Note: the PDK is modified. The flow below ran on ASAP7 with modified .lib files, in which the cells' delays, pin capacitances and power were randomly rescaled. The results are therefore not those of the original ASAP7. The other PDK files (.lef, .gds, wire RC) are unchanged.

==> src/rtl/ctrl_multi_if.sv <==
// Control bundle between the SISC multicycle sequencer and the datapath:
// IR/status/memory-ack inputs in, datapath control strobes out.
interface ctrl_multi_if #(
  parameter int unsigned STAT_W = 4,
  parameter int unsigned ICNT_W = 16
) ();
  logic [3:0]        opcode;
  logic [STAT_W-1:0] mm;
  logic [STAT_W-1:0] stat;
  logic              dm_ack;

  logic              rf_we;
  logic              wb_sel;
  logic [1:0]        alu_op;
  logic              br_sel;
  logic              pc_sel;
  logic              pc_write;
  logic              pc_rst;
  logic              ir_load;
  logic              rb_sel;
  logic              dm_req;
  logic              dm_we;
  logic              halted;
  logic              err;
  logic [ICNT_W-1:0] icount;

  // Sequencer side.
  modport slave (
    input  opcode, mm, stat, dm_ack,
    output rf_we, wb_sel, alu_op, br_sel, pc_sel, pc_write, pc_rst, ir_load,
           rb_sel, dm_req, dm_we, halted, err, icount
  );

  // Datapath / environment side.
  modport master (
    output opcode, mm, stat, dm_ack,
    input  rf_we, wb_sel, alu_op, br_sel, pc_sel, pc_write, pc_rst, ir_load,
           rb_sel, dm_req, dm_we, halted, err, icount
  );
endinterface

==> src/rtl/ctrl_multi.sv <==
// Multicycle control FSM for the SISC datapath: ALU, load/store with ack handshake,
// swap, conditional branches, halt, memory-timeout error and retired-instruction count.
module ctrl_multi #(
  parameter int unsigned STAT_W = 4,
  parameter int unsigned ACK_TO = 15,
  parameter int unsigned ICNT_W = 16
) (
  input logic         clk,
  input logic         rst_f,
  ctrl_multi_if.slave ctl_io
);

  localparam int unsigned ToW = $clog2(ACK_TO + 1);

  localparam logic [3:0] OpNoop = 4'd0;
  localparam logic [3:0] OpLod  = 4'd1;
  localparam logic [3:0] OpStr  = 4'd2;
  localparam logic [3:0] OpSwp  = 4'd3;
  localparam logic [3:0] OpBra  = 4'd4;
  localparam logic [3:0] OpBrr  = 4'd5;
  localparam logic [3:0] OpBne  = 4'd6;
  localparam logic [3:0] OpBnr  = 4'd7;
  localparam logic [3:0] OpAlu  = 4'd8;
  localparam logic [3:0] OpHlt  = 4'd15;

  typedef enum logic [2:0] {
    StStart,
    StFetch,
    StDecode,
    StExecute,
    StMem,
    StWriteback,
    StWb2,
    StHalt
  } state_e;

  state_e            state_q, state_d;
  logic [ToW-1:0]    to_cnt_q, to_cnt_d;
  logic              err_q, err_d;
  logic [ICNT_W-1:0] icount_q, icount_d;

  // Instruction decode.
  logic is_alu, is_lod, is_str, is_swp, is_mem, is_br, br_abs, br_inv;
  logic mm_zero, mm_msb, hit, taken;

  always_comb begin
    is_alu  = (ctl_io.opcode == OpAlu);
    is_lod  = (ctl_io.opcode == OpLod);
    is_str  = (ctl_io.opcode == OpStr);
    is_swp  = (ctl_io.opcode == OpSwp);
    is_mem  = is_lod | is_str;
    is_br   = (ctl_io.opcode == OpBra) | (ctl_io.opcode == OpBrr) |
              (ctl_io.opcode == OpBne) | (ctl_io.opcode == OpBnr);
    br_abs  = (ctl_io.opcode == OpBra) | (ctl_io.opcode == OpBne);
    br_inv  = (ctl_io.opcode == OpBne) | (ctl_io.opcode == OpBnr);
    mm_zero = (ctl_io.mm == '0);
    mm_msb  = ctl_io.mm[STAT_W-1];
    // An all-zero mask means "always".
    hit     = ((ctl_io.mm & ctl_io.stat) != '0) | mm_zero;
    taken   = is_br & (hit ^ br_inv);
  end

  // Next state, timeout counter, error flag and retire counter.
  always_comb begin
    state_d  = state_q;
    to_cnt_d = to_cnt_q;
    err_d    = err_q;
    icount_d = icount_q;
    case (state_q)
      StStart:  state_d = StFetch;
      StFetch:  state_d = StDecode;
      StDecode: state_d = (ctl_io.opcode == OpHlt) ? StHalt : StExecute;
      StExecute: begin
        state_d  = StMem;
        to_cnt_d = '0;
      end
      StMem: begin
        // An ack in the same cycle the count would expire takes priority.
        if (!is_mem || ctl_io.dm_ack) begin
          state_d = StWriteback;
        end else if (to_cnt_q == ToW'(ACK_TO - 1)) begin
          state_d  = StHalt;
          err_d    = 1'b1;
          to_cnt_d = ToW'(ACK_TO);
        end else begin
          to_cnt_d = to_cnt_q + ToW'(1);
        end
      end
      StWriteback: begin
        if (is_swp) begin
          state_d = StWb2;
        end else begin
          state_d  = StFetch;
          icount_d = icount_q + ICNT_W'(1);
        end
      end
      StWb2: begin
        state_d  = StFetch;
        icount_d = icount_q + ICNT_W'(1);
      end
      StHalt:  state_d = StHalt;
      default: state_d = StStart;
    endcase
  end

  always_ff @(posedge clk) begin
    if (!rst_f) begin
      state_q  <= StStart;
      to_cnt_q <= '0;
      err_q    <= 1'b0;
      icount_q <= '0;
    end else begin
      state_q  <= state_d;
      to_cnt_q <= to_cnt_d;
      err_q    <= err_d;
      icount_q <= icount_d;
    end
  end

  // Datapath controls, combinational from state and IR fields.
  always_comb begin
    ctl_io.rf_we    = 1'b0;
    ctl_io.wb_sel   = 1'b0;
    ctl_io.alu_op   = 2'b10;
    ctl_io.br_sel   = 1'b0;
    ctl_io.pc_sel   = 1'b0;
    ctl_io.pc_write = 1'b0;
    ctl_io.pc_rst   = 1'b0;
    ctl_io.ir_load  = 1'b0;
    ctl_io.rb_sel   = 1'b0;
    ctl_io.dm_req   = 1'b0;
    ctl_io.dm_we    = 1'b0;
    ctl_io.halted   = 1'b0;
    case (state_q)
      StStart: ctl_io.pc_rst = 1'b1;
      StFetch: begin
        ctl_io.ir_load  = 1'b1;
        ctl_io.pc_write = 1'b1;
        ctl_io.pc_sel   = 1'b0;
      end
      StExecute: begin
        if (is_alu) begin
          if (mm_zero)     ctl_io.alu_op = 2'b00;
          else if (mm_msb) ctl_io.alu_op = 2'b01;
        end
        if (is_mem) ctl_io.alu_op = 2'b01;
        if (is_br)  ctl_io.br_sel = br_abs;
        if (taken) begin
          ctl_io.pc_write = 1'b1;
          ctl_io.pc_sel   = 1'b1;
        end
      end
      StMem: begin
        if (is_alu) begin
          if (mm_zero)     ctl_io.alu_op = 2'b10;
          else if (mm_msb) ctl_io.alu_op = 2'b11;
        end
        // Request, write strobe and address stay put until the ack.
        if (is_mem) begin
          ctl_io.dm_req = 1'b1;
          ctl_io.alu_op = 2'b01;
        end
        if (is_str) begin
          ctl_io.dm_we  = 1'b1;
          ctl_io.rb_sel = 1'b1;
        end
      end
      StWriteback: begin
        ctl_io.rf_we  = is_alu | is_lod | is_swp;
        ctl_io.wb_sel = is_lod;
      end
      StWb2: begin
        ctl_io.rf_we  = 1'b1;
        ctl_io.rb_sel = 1'b1;
      end
      StHalt:  ctl_io.halted = 1'b1;
      default: ;
    endcase
  end

  assign ctl_io.err    = err_q;
  assign ctl_io.icount = icount_q;

endmodule

==> src/flat_wrapper.sv <==
// flat-port wrapper written by rule: the top's interface ports become plain ports
module ctrl_multi_flat 
#(
  parameter int unsigned STAT_W = 4,
  parameter int unsigned ACK_TO = 15,
  parameter int unsigned ICNT_W = 16
)
  (clk, rst_f, ctl_io_opcode, ctl_io_mm, ctl_io_stat, ctl_io_dm_ack, ctl_io_rf_we, ctl_io_wb_sel, ctl_io_alu_op, ctl_io_br_sel, ctl_io_pc_sel, ctl_io_pc_write, ctl_io_pc_rst, ctl_io_ir_load, ctl_io_rb_sel, ctl_io_dm_req, ctl_io_dm_we, ctl_io_halted, ctl_io_err, ctl_io_icount);
  ctrl_multi_if #(.STAT_W(STAT_W), .ICNT_W(ICNT_W)) ctl_io_i ();
  input logic clk;
  input logic rst_f;
  input wire logic [$bits(ctl_io_i.opcode)-1:0] ctl_io_opcode;
  input wire logic [$bits(ctl_io_i.mm)-1:0] ctl_io_mm;
  input wire logic [$bits(ctl_io_i.stat)-1:0] ctl_io_stat;
  input wire logic [$bits(ctl_io_i.dm_ack)-1:0] ctl_io_dm_ack;
  output wire logic [$bits(ctl_io_i.rf_we)-1:0] ctl_io_rf_we;
  output wire logic [$bits(ctl_io_i.wb_sel)-1:0] ctl_io_wb_sel;
  output wire logic [$bits(ctl_io_i.alu_op)-1:0] ctl_io_alu_op;
  output wire logic [$bits(ctl_io_i.br_sel)-1:0] ctl_io_br_sel;
  output wire logic [$bits(ctl_io_i.pc_sel)-1:0] ctl_io_pc_sel;
  output wire logic [$bits(ctl_io_i.pc_write)-1:0] ctl_io_pc_write;
  output wire logic [$bits(ctl_io_i.pc_rst)-1:0] ctl_io_pc_rst;
  output wire logic [$bits(ctl_io_i.ir_load)-1:0] ctl_io_ir_load;
  output wire logic [$bits(ctl_io_i.rb_sel)-1:0] ctl_io_rb_sel;
  output wire logic [$bits(ctl_io_i.dm_req)-1:0] ctl_io_dm_req;
  output wire logic [$bits(ctl_io_i.dm_we)-1:0] ctl_io_dm_we;
  output wire logic [$bits(ctl_io_i.halted)-1:0] ctl_io_halted;
  output wire logic [$bits(ctl_io_i.err)-1:0] ctl_io_err;
  output wire logic [$bits(ctl_io_i.icount)-1:0] ctl_io_icount;
  assign ctl_io_i.opcode = ctl_io_opcode;
  assign ctl_io_i.mm = ctl_io_mm;
  assign ctl_io_i.stat = ctl_io_stat;
  assign ctl_io_i.dm_ack = ctl_io_dm_ack;
  assign ctl_io_rf_we = ctl_io_i.rf_we;
  assign ctl_io_wb_sel = ctl_io_i.wb_sel;
  assign ctl_io_alu_op = ctl_io_i.alu_op;
  assign ctl_io_br_sel = ctl_io_i.br_sel;
  assign ctl_io_pc_sel = ctl_io_i.pc_sel;
  assign ctl_io_pc_write = ctl_io_i.pc_write;
  assign ctl_io_pc_rst = ctl_io_i.pc_rst;
  assign ctl_io_ir_load = ctl_io_i.ir_load;
  assign ctl_io_rb_sel = ctl_io_i.rb_sel;
  assign ctl_io_dm_req = ctl_io_i.dm_req;
  assign ctl_io_dm_we = ctl_io_i.dm_we;
  assign ctl_io_halted = ctl_io_i.halted;
  assign ctl_io_err = ctl_io_i.err;
  assign ctl_io_icount = ctl_io_i.icount;
  ctrl_multi #(.STAT_W(STAT_W), .ACK_TO(ACK_TO), .ICNT_W(ICNT_W)) u_core (.clk(clk), .rst_f(rst_f), .ctl_io(ctl_io_i));
endmodule
==> config.mk <==
export PLATFORM = asap7
export DESIGN_NAME = ctrl_multi_flat
export DESIGN_NICKNAME = d
export VERILOG_FILES = /design/src/rtl/ctrl_multi_if.sv /design/src/rtl/ctrl_multi.sv /design/src/flat_wrapper.sv
export SDC_FILE = /design/constraint.sdc
export NUM_CORES = 1
export LEC_CHECK = 0
export BC_NLDM_LIB_FILES = /design/modified/asap7sc7p5t_AO_RVT_FF_nldm_211120.lib /design/modified/asap7sc7p5t_INVBUF_RVT_FF_nldm_220122.lib /design/modified/asap7sc7p5t_OA_RVT_FF_nldm_211120.lib /design/modified/asap7sc7p5t_SIMPLE_RVT_FF_nldm_211120.lib /design/modified/asap7sc7p5t_SEQ_RVT_FF_nldm_220123.lib
export BUFFER_PORTS_ARGS = -buffer_cell BUFx2_ASAP7_75t_R
export CORE_MARGIN = 1
export CORE_UTILIZATION = 40
export CORNER = BC
export CTS_CLUSTER_SIZE = 40
export DETAILED_ROUTE_END_ITERATION = 8
export HOLD_SLACK_MARGIN = 8.0
export PLACE_DENSITY = 0.65
export SYNTH_ARGS = -nofsm -noshare
export SYNTH_HDL_FRONTEND = slang
export SYNTH_SLANG_ARGS = --single-unit
==> constraint.sdc <==
# times in ps, capacitances in fF
create_clock -name clk -period 240 [get_ports clk]
set_input_delay 12 -clock clk [delete_from_list [all_inputs] [get_ports clk]]
set_output_delay 12 -clock clk [all_outputs]
set_load 3 [all_outputs]
==> asap7_excerpts/config.mk <==
# Some lines of asap7/config.mk
# A value set with ?= is a default, which the design's own settings replace.
export DONT_USE_CELLS          = *x1p*_ASAP7* *xp*_ASAP7*
export DONT_USE_CELLS          += SDF* ICG*
export IO_PLACER_H             ?= M4
export IO_PLACER_V             ?= M5
export PLACE_DENSITY ?= 0.60
export MIN_ROUTING_LAYER       ?= M2
export MIN_CLK_ROUTING_LAYER   ?= M4
export MAX_ROUTING_LAYER       ?= M7
==> asap7_excerpts/tech.lef <==
# Some lines of asap7/lef/asap7_tech_1x_201209.lef
LAYER M1
  TYPE ROUTING ;
  DIRECTION VERTICAL ;
  PITCH 0.036 ;
  WIDTH 0.018 ;
END M1
LAYER M2
  TYPE ROUTING ;
  DIRECTION HORIZONTAL ;
  WIDTH 0.018 ;
  PITCH 0.045 0.036 ;
END M2
LAYER M3
  TYPE ROUTING ;
  DIRECTION VERTICAL ;
  PITCH 0.036 ;
  WIDTH 0.018 ;
END M3
LAYER M4
  TYPE ROUTING ;
  DIRECTION HORIZONTAL ;
  PITCH 0.048 ;
  WIDTH 0.024 ;
END M4
LAYER M5
  TYPE ROUTING ;
  DIRECTION VERTICAL ;
  PITCH 0.048 ;
  WIDTH 0.024 ;
END M5
LAYER M6
  TYPE ROUTING ;
  DIRECTION HORIZONTAL ;
  PITCH 0.064 ;
  WIDTH 0.032 ;
END M6
LAYER M7
  TYPE ROUTING ;
  DIRECTION VERTICAL ;
  PITCH 0.064 ;
  WIDTH 0.032 ;
  TYPE ROUTING ;
  DIRECTION VERTICAL ;
END M7
# Some lines of asap7/lef/asap7sc7p5t_28_R_1x_220121a.lef
SITE asap7sc7p5t
  CLASS CORE ;
  SIZE 0.054 BY 0.270 ;
END asap7sc7p5t
==> asap7_excerpts/setRC.tcl <==
# Some lines of asap7/setRC.tcl
# kohm/um and fF/um, for estimates until the routed wires are extracted.
set_layer_rc -layer M2 -resistance 4.62311E-02 -capacitance 1.84542E-01
set_layer_rc -layer M3 -resistance 3.63251E-02 -capacitance 1.53955E-01
set_layer_rc -layer M4 -resistance 2.03083E-02 -capacitance 1.89434E-01
set_layer_rc -layer M5 -resistance 1.93005E-02 -capacitance 1.71593E-01
set_layer_rc -layer M6 -resistance 1.18619E-02 -capacitance 1.76146E-01
set_layer_rc -layer M7 -resistance 1.25311E-02 -capacitance 1.47030E-01
set_wire_rc -signal -resistance 3.23151E-02 -capacitance 1.73323E-01
set_wire_rc -clock -resistance 5.13971E-02 -capacitance 1.44549E-01
==> asap7_excerpts/modified/cells.lib <==
/* modified .lib (not the original values) */
/* Excerpt of the modified library that the flow read. Cells: for some kinds of gate, the type with
   the most instances after synthesis of the first run. It also covers part of the worst setup path
   after synthesis of the first run. Delay tables are given for some arcs of that path, cut to the
   rows and columns near its slews and loads. Where several tables fit an arc's edges, the slowest
   sets its delay; tables that set no delay on this path are left out. The other tables are samples,
   cut to their first index points. All files have the units and conditions of the first. Other
   cells, attributes and tables are omitted. */
/* /design/modified/asap7sc7p5t_AO_RVT_FF_nldm_211120.lib (modified) */
library (asap7sc7p5t_AO_RVT_FF_nldm_211120) {
  delay_model : table_lookup;
  capacitive_load_unit (1,ff);
  leakage_power_unit : "1pW";
  time_unit : "1ps";
  voltage_unit : "1V";
  input_threshold_pct_fall : 50;
  input_threshold_pct_rise : 50;
  nom_voltage : 0.77;
  output_threshold_pct_fall : 50;
  output_threshold_pct_rise : 50;
  slew_lower_threshold_pct_fall : 10;
  slew_lower_threshold_pct_rise : 10;
  slew_upper_threshold_pct_fall : 90;
  slew_upper_threshold_pct_rise : 90;
  lu_table_template (delay_template_7x7_x1) {
    variable_1 : input_net_transition;
    variable_2 : total_output_net_capacitance;
  }
  cell (AO21x1_ASAP7_75t_R) {
    area : 0.08748;
    leakage_power () {
      value : 46.7486;
    }
    pin (Y) {
      direction : output;
      function : "(A1 * A2) + (B)";
      timing () {
        related_pin : "A1";
        timing_sense : positive_unate;
        timing_type : combinational;
        cell_rise (delay_template_7x7_x1) {
          index_1 ("5, 10");
          index_2 ("0.72, 1.44");
          values ( \
            "18.3352, 21.7176", \
            "19.6407, 23.0287" \
          );
        }
      }
    }
    pin (A1) {
      direction : input;
      capacitance : 0.589008;
    }
    pin (A2) {
      direction : input;
      capacitance : 0.602464;
    }
    pin (B) {
      direction : input;
      capacitance : 0.60274;
    }
  }
}
/* /design/modified/asap7sc7p5t_INVBUF_RVT_FF_nldm_220122.lib (modified) */
library (asap7sc7p5t_INVBUF_RVT_FF_nldm_211120) {
  lu_table_template (delay_template_7x7_x1) {
    variable_1 : input_net_transition;
    variable_2 : total_output_net_capacitance;
  }
  power_lut_template (power_template_7x7_x1) {
    variable_1 : input_transition_time;
    variable_2 : total_output_net_capacitance;
  }
  cell (BUFx2_ASAP7_75t_R) {
    area : 0.0729;
    leakage_power () {
      value : 61.7548;
    }
    pin (Y) {
      direction : output;
      function : "A";
    }
    pin (A) {
      direction : input;
      capacitance : 0.380848;
    }
  }
  cell (BUFx3_ASAP7_75t_R) {
    area : 0.08748;
    pin (Y) {
      direction : output;
      function : "A";
      timing () {
        related_pin : "A";
        timing_sense : positive_unate;
        timing_type : combinational;
        cell_rise (delay_template_7x7_x1) {
          index_1 ("10, 20, 40");
          index_2 ("1.44, 2.88, 5.76");
          values ( \
            "17.46, 19.6542, 23.4937", \
            "21.0479, 23.2684, 27.1246", \
            "25.798, 28.1009, 32.0005" \
          );
        }
      }
    }
    pin (A) {
      direction : input;
      capacitance : 0.457719;
    }
  }
  cell (BUFx6f_ASAP7_75t_R) {
    area : 0.1458;
    pin (Y) {
      direction : output;
      function : "A";
      timing () {
        related_pin : "A";
        timing_sense : positive_unate;
        timing_type : combinational;
        cell_fall (delay_template_7x7_x1) {
          index_1 ("10, 20");
          index_2 ("2.88, 5.76, 11.52");
          values ( \
            "17.7756, 19.9289, 23.6009", \
            "21.866, 24.0527, 27.6574" \
          );
        }
      }
    }
    pin (A) {
      direction : input;
      capacitance : 0.879886;
    }
  }
  cell (INVx1_ASAP7_75t_R) {
    area : 0.04374;
    leakage_power () {
      value : 23.8098;
    }
    pin (Y) {
      direction : output;
      function : "!A";
      timing () {
        related_pin : "A";
        timing_sense : negative_unate;
        timing_type : combinational;
        cell_rise (delay_template_7x7_x1) {
          index_1 ("5, 10");
          index_2 ("0.72, 1.44");
          values ( \
            "5.92027, 8.17137", \
            "7.60503, 10.0883" \
          );
        }
      }
      internal_power () {
        related_pin : "A";
        rise_power (power_template_7x7_x1) {
          index_1 ("5, 10");
          index_2 ("0.72, 1.44");
          values ( \
            "0.10928, 0.112548", \
            "0.105218, 0.107185" \
          );
        }
      }
    }
    pin (A) {
      direction : input;
      capacitance : 0.608507;
    }
  }
}
/* /design/modified/asap7sc7p5t_OA_RVT_FF_nldm_211120.lib (modified) */
library (asap7sc7p5t_OA_RVT_FF_nldm_211120) {
  lu_table_template (delay_template_7x7_x1) {
    variable_1 : input_net_transition;
    variable_2 : total_output_net_capacitance;
  }
  cell (OA211x2_ASAP7_75t_R) {
    area : 0.11664;
    pin (Y) {
      direction : output;
      function : "(A1 * B * C) + (A2 * B * C)";
      timing () {
        related_pin : "C";
        timing_sense : positive_unate;
        timing_type : combinational;
        when : "(A1 * A2 * B)";
        cell_fall (delay_template_7x7_x1) {
          index_1 ("5, 10, 20");
          index_2 ("1.44, 2.88, 5.76");
          values ( \
            "50.4873, 55.8895, 64.4723", \
            "53.3273, 58.7542, 67.3608", \
            "59.4294, 64.8655, 73.444" \
          );
        }
      }
    }
    pin (A1) {
      direction : input;
      capacitance : 0.405875;
    }
    pin (A2) {
      direction : input;
      capacitance : 0.427814;
    }
    pin (B) {
      direction : input;
      capacitance : 0.327763;
    }
    pin (C) {
      direction : input;
      capacitance : 0.335446;
    }
  }
  cell (OA21x2_ASAP7_75t_R) {
    area : 0.10206;
    leakage_power () {
      value : 66.3001;
    }
    pin (Y) {
      direction : output;
      function : "(A1 * B) + (A2 * B)";
      timing () {
        related_pin : "A1";
        timing_sense : positive_unate;
        timing_type : combinational;
        cell_fall (delay_template_7x7_x1) {
          index_1 ("10, 20, 40");
          index_2 ("1.44, 2.88, 5.76");
          values ( \
            "33.5834, 38.1971, 45.8613", \
            "37.6737, 42.2732, 49.8813", \
            "44.1395, 48.8882, 56.7365" \
          );
        }
      }
    }
    pin (A1) {
      direction : input;
      capacitance : 0.463768;
    }
    pin (A2) {
      direction : input;
      capacitance : 0.486368;
    }
    pin (B) {
      direction : input;
      capacitance : 0.477241;
    }
  }
}
/* /design/modified/asap7sc7p5t_SIMPLE_RVT_FF_nldm_211120.lib (modified) */
library (asap7sc7p5t_SIMPLE_RVT_FF_nldm_250407) {
  lu_table_template (delay_template_7x7) {
    variable_1 : input_net_transition;
    variable_2 : total_output_net_capacitance;
  }
  power_lut_template (power_template_7x7) {
    variable_1 : input_transition_time;
    variable_2 : total_output_net_capacitance;
  }
  cell (AND3x1_ASAP7_75t_R) {
    area : 0.08748;
    cell_leakage_power : 63.8375;
    leakage_power () {
      value : 63.8375;
    }
    pin (Y) {
      direction : output;
      function : "(A * B * C)";
      timing () {
        related_pin : "A";
        timing_sense : positive_unate;
        timing_type : combinational;
        cell_rise (delay_template_7x7) {
          index_1 ("5, 10, 20");
          index_2 ("0.72, 1.44");
          values ( \
            "17.1568, 19.9452", \
            "18.5246, 21.2975", \
            "21.2359, 24.0233" \
          );
        }
      }
    }
    pin (A) {
      direction : input;
      capacitance : 0.54879;
    }
    pin (B) {
      direction : input;
      capacitance : 0.514455;
    }
    pin (C) {
      direction : input;
      capacitance : 0.54215;
    }
  }
  cell (NAND2x1_ASAP7_75t_R) {
    area : 0.08748;
    cell_leakage_power : 40.8928;
    leakage_power () {
      value : 40.8928;
    }
    pin (Y) {
      direction : output;
      function : "(!A) + (!B)";
      timing () {
        related_pin : "A";
        timing_sense : negative_unate;
        timing_type : combinational;
        cell_fall (delay_template_7x7) {
          index_1 ("10, 20");
          index_2 ("2.88, 5.76, 11.52");
          values ( \
            "14.6275, 22.2779, 37.4774", \
            "16.9603, 24.9076, 40.1575" \
          );
        }
      }
    }
    pin (A) {
      direction : input;
      capacitance : 0.722917;
    }
    pin (B) {
      direction : input;
      capacitance : 0.723969;
    }
  }
  cell (NOR2x1_ASAP7_75t_R) {
    area : 0.08748;
    cell_leakage_power : 22.4777;
    leakage_power () {
      value : 22.4777;
    }
    pin (Y) {
      direction : output;
      function : "(!A * !B)";
      timing () {
        related_pin : "A";
        timing_sense : negative_unate;
        timing_type : combinational;
        cell_rise (delay_template_7x7) {
          index_1 ("5, 10");
          index_2 ("0.72, 1.44, 2.88");
          values ( \
            "11.6695, 14.9185, 21.2731", \
            "13.7656, 17.1183, 23.5047" \
          );
        }
      }
    }
    pin (A) {
      direction : input;
      capacitance : 0.71903;
    }
    pin (B) {
      direction : input;
      capacitance : 0.728765;
    }
  }
  cell (OR3x1_ASAP7_75t_R) {
    area : 0.08748;
    cell_leakage_power : 64.798;
    leakage_power () {
      value : 64.798;
    }
    pin (Y) {
      direction : output;
      function : "(A) + (B) + (C)";
      internal_power () {
        related_pin : "C";
        rise_power (power_template_7x7) {
          index_1 ("5, 10, 20");
          index_2 ("0.72, 1.44");
          values ( \
            "0.212769, 0.219732", \
            "0.207472, 0.213009", \
            "0.202504, 0.207455" \
          );
        }
      }
    }
    pin (A) {
      direction : input;
      capacitance : 0.562178;
    }
    pin (B) {
      direction : input;
      capacitance : 0.527341;
    }
    pin (C) {
      direction : input;
      capacitance : 0.55579;
    }
  }
  cell (OR5x2_ASAP7_75t_R) {
    area : 0.13122;
    pin (Y) {
      direction : output;
      function : "(A) + (B) + (C) + (D) + (E)";
      timing () {
        related_pin : "C";
        timing_sense : positive_unate;
        timing_type : combinational;
        cell_fall (delay_template_7x7) {
          index_1 ("10, 20, 40");
          index_2 ("2.88, 5.76, 11.52");
          values ( \
            "62.7023, 71.3451, 85.2991", \
            "65.3948, 74.0395, 87.9628", \
            "70.6851, 79.3256, 93.2886" \
          );
        }
      }
    }
    pin (A) {
      direction : input;
      capacitance : 0.487846;
    }
    pin (B) {
      direction : input;
      capacitance : 0.449387;
    }
    pin (C) {
      direction : input;
      capacitance : 0.447676;
    }
    pin (D) {
      direction : input;
      capacitance : 0.44757;
    }
    pin (E) {
      direction : input;
      capacitance : 0.483667;
    }
  }
  cell (XNOR2x2_ASAP7_75t_R) {
    area : 0.16038;
    cell_leakage_power : 126.579;
    leakage_power () {
      value : 126.579;
    }
    pin (Y) {
      direction : output;
      function : "(A * B) + (!A * !B)";
      timing () {
        related_pin : "A";
        timing_sense : non_unate;
        timing_type : combinational;
        cell_rise (delay_template_7x7) {
          index_1 ("5, 10, 20");
          index_2 ("1.44, 2.88");
          values ( \
            "31.1029, 34.504", \
            "32.8361, 36.2452", \
            "35.8693, 39.2742" \
          );
        }
      }
    }
    pin (A) {
      direction : input;
      capacitance : 1.00648;
    }
    pin (B) {
      direction : input;
      capacitance : 0.943336;
    }
  }
}
/* /design/modified/asap7sc7p5t_SEQ_RVT_FF_nldm_220123.lib (modified) */
library (asap7sc7p5t_SEQ_RVT_FF_nldm_220123) {
  lu_table_template (delay_template_7x7) {
    variable_1 : input_net_transition;
    variable_2 : total_output_net_capacitance;
  }
  power_lut_template (passive_power_template_7x1) {
    variable_1 : input_transition_time;
  }
  cell (DFFHQNx1_ASAP7_75t_R) {
    area : 0.2916;
    leakage_power () {
      value : 91.9258;
    }
    pin (QN) {
      direction : output;
      function : "IQN";
      timing () {
        related_pin : "CLK";
        timing_sense : non_unate;
        timing_type : rising_edge;
        cell_rise (delay_template_7x7) {
          index_1 ("5, 10");
          index_2 ("0.72, 1.44, 2.88, 5.76");
          values ( \
            "35.1051, 38.5696, 44.2342, 53.7155", \
            "36.7409, 40.1641, 45.8351, 55.3377" \
          );
        }
      }
    }
    pin (CLK) {
      direction : input;
      capacitance : 0.480249;
      internal_power () {
        when : "(!D * !QN)";
        fall_power (passive_power_template_7x1) {
          index_1 ("5, 10, 20");
          values ( \
            "0.503657, 0.499592, 0.495973" \
          );
        }
      }
    }
    pin (D) {
      direction : input;
      capacitance : 0.571642;
    }
    ff (IQN,IQNN) {
      clocked_on : "CLK";
      next_state : "!D";
    }
  }
}
The following results are with the modified .lib, not the original.
* Word-level counts from Yosys, hierarchy flattened *
Index checks and enable logic that the tools add are counted.
W data, S select, Z words.

cells by class
  $mul = 0
  add/sub/neg operators = 2
  div/mod/pow operators = 0
  multiplexer cells = 34
  $lt $le $gt $ge = 0
  shifts and indexed selects = 0
  eq/ne operators = 20
  bitwise gates (word level) = 13
  reduce and logical (&&, ||, !) cells = 11

operators by type and width
  cell                     number
  $pmux W16 S2             1
  $pmux W3 S7              1
  $add A16 B1 Y16 const B  1
  $eq A4 B3 Y1 const B     4
  $mux W16                 1
  $mux W2                  7
  $mux W1                  13
  $eq A3 B3 Y1 const B     4
  $eq A4 B4 Y1 const B     3
  $mux W3                  4
  $or A1 B1 Y1             9
  $eq A4 B2 Y1 const B     2
  $mux W4                  2
  $pmux W4 S2              1
  $eq A3 B2 Y1 const B     2
  $pmux W1 S2              3
  $add A4 B1 Y4 const B    1
  $and A4 B4 Y4            1
  $eq A4 B1 Y1 const B     1
  $logic_not A4 Y1         1
  $ne A2 B2 Y1 const B     2
  $pmux W2 S2              1
  $reduce_and A2 Y1        2
  $reduce_bool A2 Y1       2
  other kinds (11)         11

storage, ports and cells
  bits of input ports = 15
  output and inout port bits = 30
  bits in writable memories = 0
  memories kept = 0
  register bits = 24
  ROM bits = 0
  word-level logic and storage cells = 84
  latch bits = 0

* Depth between registers and ports, before layout *
Gate-level depths: netlist of the first run.

  depth in word-level cells = 7
  depth in mapped cells = 7
  gate-level depth less buffers = 5

* Worst setup path before layout of the first run *
Ideal clock, no wire load.

  kind = register -> register
  start point = reg u_core.state_q[0]
  end point = reg u_core.state_q[0]
  library setup time = 6.8 ps
  path slack = -28.8 ps
  arrival time = 262.0 ps
  stages on the path, launching flop included = 7
  period minus slack after synthesis = 268.8 ps
  buffers on the path = 2
  required time = 233.2 ps
  cell sequence = DFFHQNx1 -> BUFx3 -> NAND2x1 -> OR5x2 -> OA21x2 -> OA211x2 -> BUFx6f

between the ends
  word-level cells in the longest chain between the ends = 3
  elaborated cells on any way between the ends = 11
  classes of those cells = 8 x eq/ne; 1 x mux; 2 x reduce/logical

ends and longest elaborated chain
  what                                                     line               source
  start, declared                                          ctrl_multi.sv:37   state_e state_q, state_d;
  start signal, assigned                                   ctrl_multi.sv:108  state_q <= StStart;
  start signal, assigned                                   ctrl_multi.sv:113  state_q <= state_d;
  $eq A3 B3 Y1 / $logic_not A3 Y1 (equally long branches)  ctrl_multi.sv:69   case (state_q)
  $reduce_or A2 Y1 (no source line)                        n/a
  $pmux W3 S7                                              ctrl_multi.sv:69

Several ways; a longest one is shown, not always the timed one.
A chain may end at the register's enable or synchronous reset.

* Worst setup path after layout of the first run *
  start point = reg u_core.state_q[0]
  end point = reg u_core.icount_q[12], in the netlist u_core.ctl_io.icount[12]

between the ends
  word-level cells in the longest chain between the ends = 3
  elaborated cells on any way between the ends = 6
  classes of those cells = 3 x eq/ne; 1 x mux; 2 x reduce/logical

ends and longest elaborated chain
  what                                                                        line               source
  $eq A3 B3 Y1                                                                ctrl_multi.sv:69
  $ne A2 B2 Y1 (no source line) / $reduce_bool A2 Y1 (equally long branches)  n/a
  $reduce_and A2 Y1 (no source line)                                          n/a
  end signal, assigned                                                        ctrl_multi.sv:116  icount_q <= icount_d;
  end, declared                                                               ctrl_multi.sv:40   logic [ICNT_W-1:0] icount_q, icount_d;

Several ways; a longest one is shown, not always the timed one.

* Use of the excerpt's cells after synthesis of the first run *
instances and area
  cell type         number  area of all instances (um^2)
  INVx1             35      1.531
  DFFHQNx1          24      6.998
  OR3x1             18      1.575
  AND3x1            17      1.487
  OA21x2            11      1.123
  NAND2x1           9       0.787
  NOR2x1            8       0.700
  BUFx2             8       0.583
  XNOR2x2           6       0.962
  AO21x1            6       0.525
  BUFx6f            5       0.729
  BUFx3             2       0.175
  OR5x2             1       0.131
  OA211x2           1       0.117
  other types (12)  49      5.293
  total             200     22.716

* Cell delays on the worst setup path before layout of the first run *
Ideal clock, no wire load.

launch
  kind = register -> register
  clock arrival at the launching flip-flop = 0.0 ps

arc by arc
  cell type  timing arc  edges       slew at the input (ps)  load capacitance (fF)  arc delay (ps)
  DFFHQNx1   CLK->QN     rise->rise  0.0                     1.46                   37.0
  BUFx3      A->Y        rise->rise  18.2                    5.67                   26.3
  NAND2x1    A->Y        rise->fall  19.5                    2.91                   16.9
  OR5x2      C->Y        fall->fall  22.3                    4.10                   69.6
  OA21x2     A1->Y       fall->fall  32.1                    0.80                   39.5
  OA211x2    C->Y        fall->fall  13.1                    0.88                   53.1
  BUFx6f     A->Y        fall->fall  18.3                    0.57                   19.4

end of the path
  arrival time = 262.0 ps
  required time = 233.2 ps
  path slack = -28.8 ps

The following results are with the modified .lib, not the original.
==> results of run 1 <==
[cells in the mapped netlist, drive strengths merged]
cell type and count:
OAI21 7, XNOR2 7, OR3 18, AND3 17
NAND2 9, OR2 6, INV 35, OR5 3
NOR2 8, OR4 10, AND2 9, AND5 3
AO21 6, AOI22 3, AOI211 1, DFFHQN 24
AND4 3, AO32 1, OA21 11, AOI21 3
BUF 15, OA211 1
[metal layers]
metal  wire, µm  vias up  global-route usage
M7            0        -                   0
M6            0        0                   0
M5           12        0             0.01919
M4           55       15             0.03491
M3          214      101              0.1231
M2          166      990              0.1277
M1            -      840                   -
[flip-flops by register name (all words and copies together), names as in the netlist]
name,count
u_core.state_q,3
u_core.to_cnt_q,4
u_core.ctl_io.icount,16
u_core.ctl_io.err,1
[layout make-up]
cell class / instances / area (µm²) / area share
Multi-Input combinational cell: 126 / 12.99 / 0.4021
Inverter: 35 / 1.589 / 0.04919
Clock buffer: 3 / 0.2187 / 0.006769
Sequential cell: 24 / 7.013 / 0.2171
Timing Repair Buffer: 98 / 8.923 / 0.2762
Tap cell: 54 / 1.575 / 0.04874
[where the power goes]
group	total (mW)	leakage, nW	internal, mW	switching, mW
sequential	0.109	2.44	0.106	0.00231
combinational	0.0911	15.3	0.0506	0.0405
clock	0.0527	0.0926	0.0125	0.0402
[worst reg2reg max path, stage delays in order, from the launching register on]
cell and delay [ps]:
DFFHQNx1 46, BUFx3 20, XNOR2x2 40, OR3x1 43, OR3x1 43, BUFx6f 25, OAI21x1 17, AND3x1 20
[kinds of logic (layout without fill, tap and decap cells)]
kind of cell,after synthesis,after routing,share of synthesized area
buffers and inverters,50,136,0.1329
AO/OA/AOI/OAI,33,33,0.1611
XOR/XNOR,7,7,0.05006
AND/OR/NAND/NOR,86,86,0.3479
flip-flops,24,24,0.3081
[metrics by stage]
step	setup slack (ps)	hold slack [ps]	TNS (ps)
final	-23.44	19.78	-258.4
after global routing	-30.83	21.05	-442.4
after CTS	-21.95	19.78	-224.7
after detailed placement	-6.284	42.18	-32.66
after global placement	-5.069	41.74	-22.93
after floorplan	-17.39	17.03	-126.8
[what timing repair did]
item,in CTS,in global routing
setup buffers,13,6
gates resized for setup,27,10
setup endpoints to repair,17,29
pin swaps,14,13
cloned,0,0
endpoints found under the hold margin,11,0
hold buffers,1,0
[worst max path at each step]
| stage | from | slack (ps) | to |
|---|---|---|---|
| CTS | u_core.state_q[0] | -22 | u_core.ctl_io.icount[11] |
| finish | u_core.state_q[0] | -23 | u_core.ctl_io.icount[12] |
| global route | u_core.state_q[0] | -31 | u_core.ctl_io.icount[11] |
| detailed placement | u_core.ctl_io.icount[5] | -6 | u_core.ctl_io.icount[14] |
| floorplan | u_core.state_q[0] | -17 | u_core.state_q[0] |
| global placement | u_core.ctl_io.icount[4] | -5 | u_core.ctl_io.icount[15] |
==> flow_metrics.tcl, run 1 <==
set metrics [dict create \
    wl_per_cell_um 1.318 \
    gp_congestion 0.5346 \
    crit_path_start_kind "flip-flop" \
    ir_drop_mv 1.613 \
    slowest_delay_ps 46 \
    design_area_um2 32.31 \
    dr.pass1.iters 4 \
    power_density_nw_per_um2 7814 \
    maxSlewHeadroom 0.7792 \
    crit_required_ps 277 \
    cp_slowest_cell "DFFHQNx1" \
    cts_root_buffer "BUFx2" \
    grt_remaining_overflow 0 \
    drive_gt1_frac 0.4965 \
    via_count 1946 \
    critical_path.cell_chain "BUFx3 > XNOR2x2 > OR3x1 > OR3x1 > BUFx6f > OAI21x1 > AND3x1" \
    row_count 27 \
    diodes 0 \
    cap_violations 0 \
    cts_num_sinks 24 \
    cp-end-kind "flip-flop" \
    r2r_end "u_core.ctl_io.icount[12]" \
    yosys_warnings 1 \
    grt_max_degree 24 \
    hold_class "input pin to flip-flop" \
    critical_path_peak_fanout 6 \
    cpMostUsedCell "OR3x1" \
    totalWireLength_um 448 \
    final_common_cell "BUFx3" \
    place_area_um2 29.19 \
    path_delay_family "simple AND/OR/NAND/NOR gates" \
    violations "negative setup slack" \
    r2r_start "u_core.state_q[0]" \
    synth_area_leader_cell "DFFHQNx1" \
    stdcell_count 340 \
    drt_iter0_drc 34 \
    die_area_um2 90.92 \
    clkSlewWorstSetupHoldPaths_ps 35 \
    syn_inst 200 \
    drc 0 \
    final_util 0.5905 \
    fmax_mhz 3796 \
    initial_core_util 0.4151 \
    slew_violations 0 \
    grt_pass1_wl_um 748 \
    syn_nets 215 \
    finalPower_mw 0.2525 \
    crit_type "flip-flop to flip-flop" \
    finalHoldViolCount 0 \
    io_pins 45 \
    worst_slack_ps -23.44 \
    avgSynthCellArea_um2 0.1136 \
    cts_tree "done" \
    synthesis.area_um2 22.72 \
    post-route-min-period_ps 263.4 \
    portBuffers 44 \
    outcome "complete, but fails checks" \
    fillCellCount 319 \
    place_inst 318 \
    hold_start "rst_f" \
    hold_depth 3 \
    die_h_um 9.535 \
    r2r.worst_path.cells 7 \
    path_depth 7 \
    grt_pass1_vias 1899 \
    most-common-layout-cells "47 x BUFx3, 39 x BUFx2, 32 x INVx1" \
    core_um2 54.72 \
    p_leak_nw 17.78 \
    yosysSeqAreaShare 0.3081 \
    hpwl_um 349.5 \
    r2r_setup_slack_ps -23 \
    period_share 1.098 \
    insertion_delay_ps 45 \
    ys_seq_elements 24 \
    holdPathEnd "u_core.ctl_io.icount[12]" \
    cp.arrival_ps 300 \
    drtAntennaViolNets 0 \
    worst-path-buf-inv 2 \
    worst_pin_slew_ps 70.66 \
    final_nets 303 \
    finClkSkew_ps 3.199 \
    routed_via_density 5.724 \
    yosysTopAreaCellShare 0.3081 \
    cts-buffers-inserted 3 \
    grt_setup_unrepaired "true" \
    cts_max_level 1 \
    setup_viol_count_final 24 \
    grt_usage 0.06252 \
    synth_cell_types 26 \
    die_w_um 9.535 \
    cts_buffer_depth 2 \
    synth.area.top_cells "DFFHQNx1 31%, OR3x1 6.9%, INVx1 6.7%" \
    area_growth_pct 42.23 \
]
No activity file was read; power rests on OpenSTA's default activity.
==> run 2: changes to the inputs <==
--- a/config.mk
+++ b/config.mk
@@ -8,12 +8,12 @@
 export BC_NLDM_LIB_FILES = /design/modified/asap7sc7p5t_AO_RVT_FF_nldm_211120.lib /design/modified/asap7sc7p5t_INVBUF_RVT_FF_nldm_220122.lib /design/modified/asap7sc7p5t_OA_RVT_FF_nldm_211120.lib /design/modified/asap7sc7p5t_SIMPLE_RVT_FF_nldm_211120.lib /design/modified/asap7sc7p5t_SEQ_RVT_FF_nldm_220123.lib
 export BUFFER_PORTS_ARGS = -buffer_cell BUFx2_ASAP7_75t_R
 export CORE_MARGIN = 1
-export CORE_UTILIZATION = 40
+export CORE_UTILIZATION = 49
 export CORNER = BC
 export CTS_CLUSTER_SIZE = 40
 export DETAILED_ROUTE_END_ITERATION = 8
 export HOLD_SLACK_MARGIN = 8.0
-export PLACE_DENSITY = 0.65
+export PLACE_DENSITY = 0.77
 export SYNTH_ARGS = -nofsm -noshare
 export SYNTH_HDL_FRONTEND = slang
 export SYNTH_SLANG_ARGS = --single-unit
The following results are with the modified .lib, not the original.
==> run 2 against run 1 <==
Compared with the run above:
- the run still ends with negative setup slack unresolved
- clock power barely moved
- critical path depth did not move
- global-route usage rose by 1.3 points
- first-iteration DRC count fell by 47%
- design area fell by 1.5%
- maximum frequency rose by 4.3%
- hold slack got worse by 1.0 ps
- critical path type unchanged
- critical endpoint is now u_core.to_cnt_q[2]
==> flow_metrics.tcl, run 2 (synthesized netlist as in run 1, its figures left out) <==
set metrics [dict create \
    maxSlewHeadroom 0.7858 \
    drive_gt1_frac 0.4982 \
    drt_iter0_drc 18 \
    finalHoldViolCount 0 \
    portBuffers 44 \
    grt_pass1_wl_um 763 \
    slew_violations 0 \
    critPathLaunch "u_core.state_q[0]" \
    insertion_delay_ps 46 \
    wl_per_cell_um 1.422 \
    grt_pass1_vias 1852 \
    crit_path_start_kind "flip-flop" \
    grt_setup_unrepaired "true" \
    via_count 1941 \
    post-route-min-period_ps 252.6 \
    worst_slack_ps -12.58 \
    core_um2 43.74 \
    fmax_mhz 3959 \
    die_area_um2 77.58 \
    place_inst 309 \
    routed_via_density 5.900 \
    largest_register_ff_count 16 \
    r2r_end "u_core.to_cnt_q[2]" \
    totalWireLength_um 468 \
    drc 0 \
    hold_start "rst_f" \
    hpwl_um 354.3 \
    area_growth_pct 40.05 \
    multi_input_comb_area_um2 13.15 \
    critical_path_peak_fanout 4 \
    clkSlewWorstSetupHoldPaths_ps 35 \
    initial_core_util 0.5193 \
    cts_num_sinks 24 \
    outcome "complete, but fails checks" \
    drtAntennaViolNets 0 \
    grt_remaining_overflow 0 \
    grt_max_degree 24 \
    die_w_um 8.808 \
    p_leak_nw 17.53 \
    violations "negative setup slack" \
    r2r.worst_path.cells 7 \
    dr.pass1.iters 2 \
    row_count 24 \
    die_h_um 8.808 \
    setup_viol_count_final 13 \
    stdcell_count 329 \
    r2r_start "u_core.state_q[0]" \
    cp-end-kind "flip-flop" \
    power_density_nw_per_um2 8008 \
    diodes 0 \
    cp.arrival_ps 288 \
    cts-buffers-inserted 3 \
    place_area_um2 28.75 \
    holdWs_ps 18.75 \
    finClkSkew_ps 3.289 \
    cap_violations 0 \
    crit_required_ps 276 \
    design_area_um2 31.81 \
    worst_pin_slew_ps 68.53 \
    crit_type "flip-flop to flip-flop" \
    final_nets 298 \
    seq_area_um2 7.013 \
    hold_class "input pin to flip-flop" \
    gp_congestion 0.5082 \
    cts_root_buffer "BUFx2" \
    endpoint "u_core.to_cnt_q[2]" \
    io_pins 45 \
    r2r_setup_slack_ps -13 \
    most-common-layout-cells "43 x BUFx3, 41 x BUFx2, 31 x INVx1" \
    cts_max_level 1 \
    fin_setup_tns_ps -85.97 \
    fillCellCount 249 \
    period_share 1.052 \
    grt_usage 0.07544 \
    final_common_cell "BUFx3" \
    cts_buffer_depth 2 \
    ir_drop_mv 2.469 \
    cts_tree "done" \
]
==> run 2: changes by cell type in the layout (fill, tap and decap cells not counted), sizes merged <==
cell and change:
BUF -5
==> run 2: routing by layer <==
metal,GRT usage,vias to the layer above,wire [µm]
M5,0.03174,0,17
M1,-,829,-
M3,0.1639,89,241
M2,0.1373,1004,163
M4,0.03246,19,45
M6,0,0,0
M7,0,-,0
==> run 2: what timing repair did <==
action | 4_1_cts | 5_1_grt
setup buffers | 10 | 7
gates cloned | 0 | 0
hold endpoints to repair | 11 | 0
gates resized for setup | 19 | 17
hold buffers | 1 | 0
pin swaps | 7 | 20
endpoints found under the setup margin | 11 | 23
==> run 2: worst max-delay path, cell delays in order, from the launching register on <==
cell      delay, ps
DFFHQNx1         49
BUFx6f           21
NAND2x2          11
BUFx6f           19
OR5x2            59
NAND2x1          19
AND5x1           33
OA21x2           30
==> run 2: worst min-delay path by stage <==
stage / to / cells past startpoint / slack, ps
3_3_place_gp: u_core.ctl_io.err / 1 / 41
4_1_cts: u_core.ctl_io.icount[11] / 3 / 19
3_5_place_dp: u_core.ctl_io.err / 1 / 42
6_report: u_core.ctl_io.icount[10] / 3 / 19
2_1_floorplan: u_core.ctl_io.icount[13] / 2 / 17
5_1_grt: u_core.ctl_io.icount[10] / 3 / 18
==> run 2: per-stage QoR <==
stage	setup slack, ps	utilization	power, mW
5_1_grt	-22.74	0.7273	0.2630
4_1_cts	-9.217	0.6937	0.2445
6_report	-12.58	0.7273	0.2548
2_1_floorplan	-17.39	-	0.1661
3_5_place_dp	-4.393	0.6573	0.1832
3_3_place_gp	-2.307	0.6573	0.1826
==> run 2: cell type report <==
cell class,instances,area share
clock buffer,3,0.006874
multi-input combinational,126,0.4134
timing repair buffer,93,0.2640
tap,48,0.04400
inverter,35,0.05133
sequential,24,0.2204
==> run 2: power breakdown <==
part	total [mW]	internal, mW	switching, mW
combinational	0.0934	0.0513	0.0420
sequential	0.109	0.106	0.00238
clock	0.0526	0.0125	0.0402
total	0.255	0.170	0.0846
==> run 3: changes to the inputs <==
--- a/config.mk
+++ b/config.mk
@@ -8,12 +8,12 @@
 export BC_NLDM_LIB_FILES = /design/modified/asap7sc7p5t_AO_RVT_FF_nldm_211120.lib /design/modified/asap7sc7p5t_INVBUF_RVT_FF_nldm_220122.lib /design/modified/asap7sc7p5t_OA_RVT_FF_nldm_211120.lib /design/modified/asap7sc7p5t_SIMPLE_RVT_FF_nldm_211120.lib /design/modified/asap7sc7p5t_SEQ_RVT_FF_nldm_220123.lib
 export BUFFER_PORTS_ARGS = -buffer_cell BUFx2_ASAP7_75t_R
 export CORE_MARGIN = 1
-export CORE_UTILIZATION = 49
+export CORE_UTILIZATION = 54
 export CORNER = BC
 export CTS_CLUSTER_SIZE = 40
 export DETAILED_ROUTE_END_ITERATION = 8
 export HOLD_SLACK_MARGIN = 8.0
-export PLACE_DENSITY = 0.77
+export PLACE_DENSITY = 0.81
 export SYNTH_ARGS = -nofsm -noshare
 export SYNTH_HDL_FRONTEND = slang
 export SYNTH_SLANG_ARGS = --single-unit
==> constraint.sdc (replaced) <==
# times in ps, capacitances in fF
create_clock -name clk -period 280 [get_ports clk]
set_input_delay 14 -clock clk [delete_from_list [all_inputs] [get_ports clk]]
set_output_delay 14 -clock clk [all_outputs]
set_load 3 [all_outputs]
The following results are with the modified .lib, not the original.
==> run 3 against run 2 <==
Compared with the run above:
- the run now ends clean
- critical path depth down 2
- maximum frequency down 7.6%
- highest routed layer unchanged
- via count down 6.4%
- hold slack better by 0.98 ps
- non-clock buffer count down 39
- sequential share of layout area up 3.8 points
- cell count down 12%
- clock skew up 1.8 ps
- register-to-register slack better by 19 ps
- largest power group unchanged
==> flow_metrics.tcl, run 3 (synthesized netlist as in run 1, its figures left out) <==
set metrics [dict create \
    outcome "complete, no violations" \
    path_delay_family "simple AND/OR/NAND/NOR gates" \
    grt_setup_unrepaired "false" \
    area_growth_pct 19.32 \
    holdWs_ps 19.73 \
    critical_path_peak_fanout 5 \
    insertion_delay_ps 48 \
    cts_max_level 1 \
    cp_slowest_cell "OR5x1" \
    grt_pass1_vias 1739 \
    cts_buffer_depth 2 \
    die_area_um2 72.00 \
    drc 0 \
    most-common-layout-cells "48 x BUFx2, 34 x INVx1, 23 x DFFHQNx1" \
    finClkSkew_ps 5.117 \
    grt_max_degree 24 \
    cap_violations 0 \
    initial_core_util 0.5693 \
    cts-buffers-inserted 3 \
    portBuffers 44 \
    grt_pass1_wl_um 684 \
    largest_register_ff_count 16 \
    drive_gt1_frac 0.3934 \
    wl_per_cell_um 1.410 \
    power_density_nw_per_um2 7305 \
    finalHoldViolCount 0 \
    via_count 1817 \
    slew_violations 0 \
    cts_root_buffer "BUFx2" \
    worst-path-buf-inv 0 \
    crit_required_ps 319 \
    ir_drop_mv 2.841 \
    maxSlewHeadroom 0.7787 \
    critical_path.cell_chain "OR3x1 > OR5x1 > OR3x2 > OA21x2 > NOR2x1" \
    core_um2 39.91 \
    finalPower_mw 0.1980 \
    fin_setup_tns_ps 0 \
    worst_pin_slew_ps 70.81 \
    routed_via_density 6.266 \
    p_leak_nw 12.92 \
    period_share 0.9762 \
    row_count 23 \
    crit_path_start_kind "flip-flop" \
    slowest_delay_ps 66 \
    dr.pass1.iters 2 \
    post-route-min-period_ps 273.3 \
    gp_congestion 0.5601 \
    drt_iter0_drc 35 \
    cts_num_sinks 24 \
    cp-end-kind "flip-flop" \
    grt_usage 0.07277 \
    hold_class "input pin to flip-flop" \
    setup_viol_count_final 0 \
    hpwl_um 324.7 \
    diodes 0 \
    crit_type "flip-flop to flip-flop" \
    place_area_um2 26.39 \
    fillCellCount 244 \
    die_h_um 8.485 \
    die_w_um 8.485 \
    totalWireLength_um 409 \
    final_common_cell "BUFx2" \
    final_nets 260 \
    clkSlewWorstSetupHoldPaths_ps 40 \
    stdcell_count 290 \
    cts_tree "done" \
    grt_remaining_overflow 0 \
    place_ws_ps -0.6379 \
    cp.arrival_ps 312 \
    io_pins 45 \
    fmax_mhz 3659 \
    place_inst 282 \
    final_util 0.6792 \
    drtAntennaViolNets 0 \
    worst_slack_ps 6.677 \
    design_area_um2 27.10 \
]
## run 3: cell types whose count changed in the layout (fill, tap and decap cells not counted), moves of 2 or more
cell    delta
INVx1      +3
BUFx6f    -11
NOR2x2     -2
BUFx2      +7
BUFx3     -35
NOR2x1     +2
## run 3: where the power goes
group / total, mW / internal [mW] / switching [mW]
combinational: 0.0537 / 0.0250 / 0.0286
sequential: 0.0938 / 0.0912 / 0.00257
clock: 0.0505 / 0.0123 / 0.0382
## run 3: path summary, 6_finish.rpt
kind         slack (ps)                  endpoint                    start  depth (start not counted)
max                   7  u_core.ctl_io.icount[13]  u_core.ctl_io.icount[5]                          5
min                  20  u_core.ctl_io.icount[11]                    rst_f                          3
min reg2reg          44         u_core.ctl_io.err        u_core.ctl_io.err                          1
max reg2reg           7  u_core.ctl_io.icount[13]  u_core.ctl_io.icount[5]                          5
## run 3: area by class of cell
class                           count  area [µm²]  share of cell area
Multi-Input combinational cell    127       12.82              0.4728
Sequential cell                    24       7.013              0.2587
Timing Repair Buffer               54       4.097              0.1512
Inverter                           35       1.545             0.05702
Tap cell                           46       1.341             0.04949
Clock buffer                        3      0.2187            0.008069
Clock inverter                      1     0.07290            0.002690
## run 3: worst reg2reg max path, delay by kind of cell, from the launching register on
family / cells / stage delay [ps]
AND/OR/NAND/NOR: 4 / 176
flip-flops: 1 / 50
AO/OA/AOI/OAI: 1 / 39
## run 3: timing repair
action | in CTS | in global routing
hold buffers | 1 | 0
endpoints found under the setup margin | 6 | 2
pin swaps | 1 | 1
cloned | 0 | 1
gates resized for setup | 4 | 1
hold endpoints to repair | 11 | 0
setup buffers | 0 | 2
## run 3: routing by layer
layer  vias up  global-route usage  wire [µm]
M2         935              0.1451        150
M4          21             0.04110         43
M6           0                   0          0
M5           0             0.01500         14
M3         104              0.1524        200
M7           -                   0          0
M1         757                   -          -
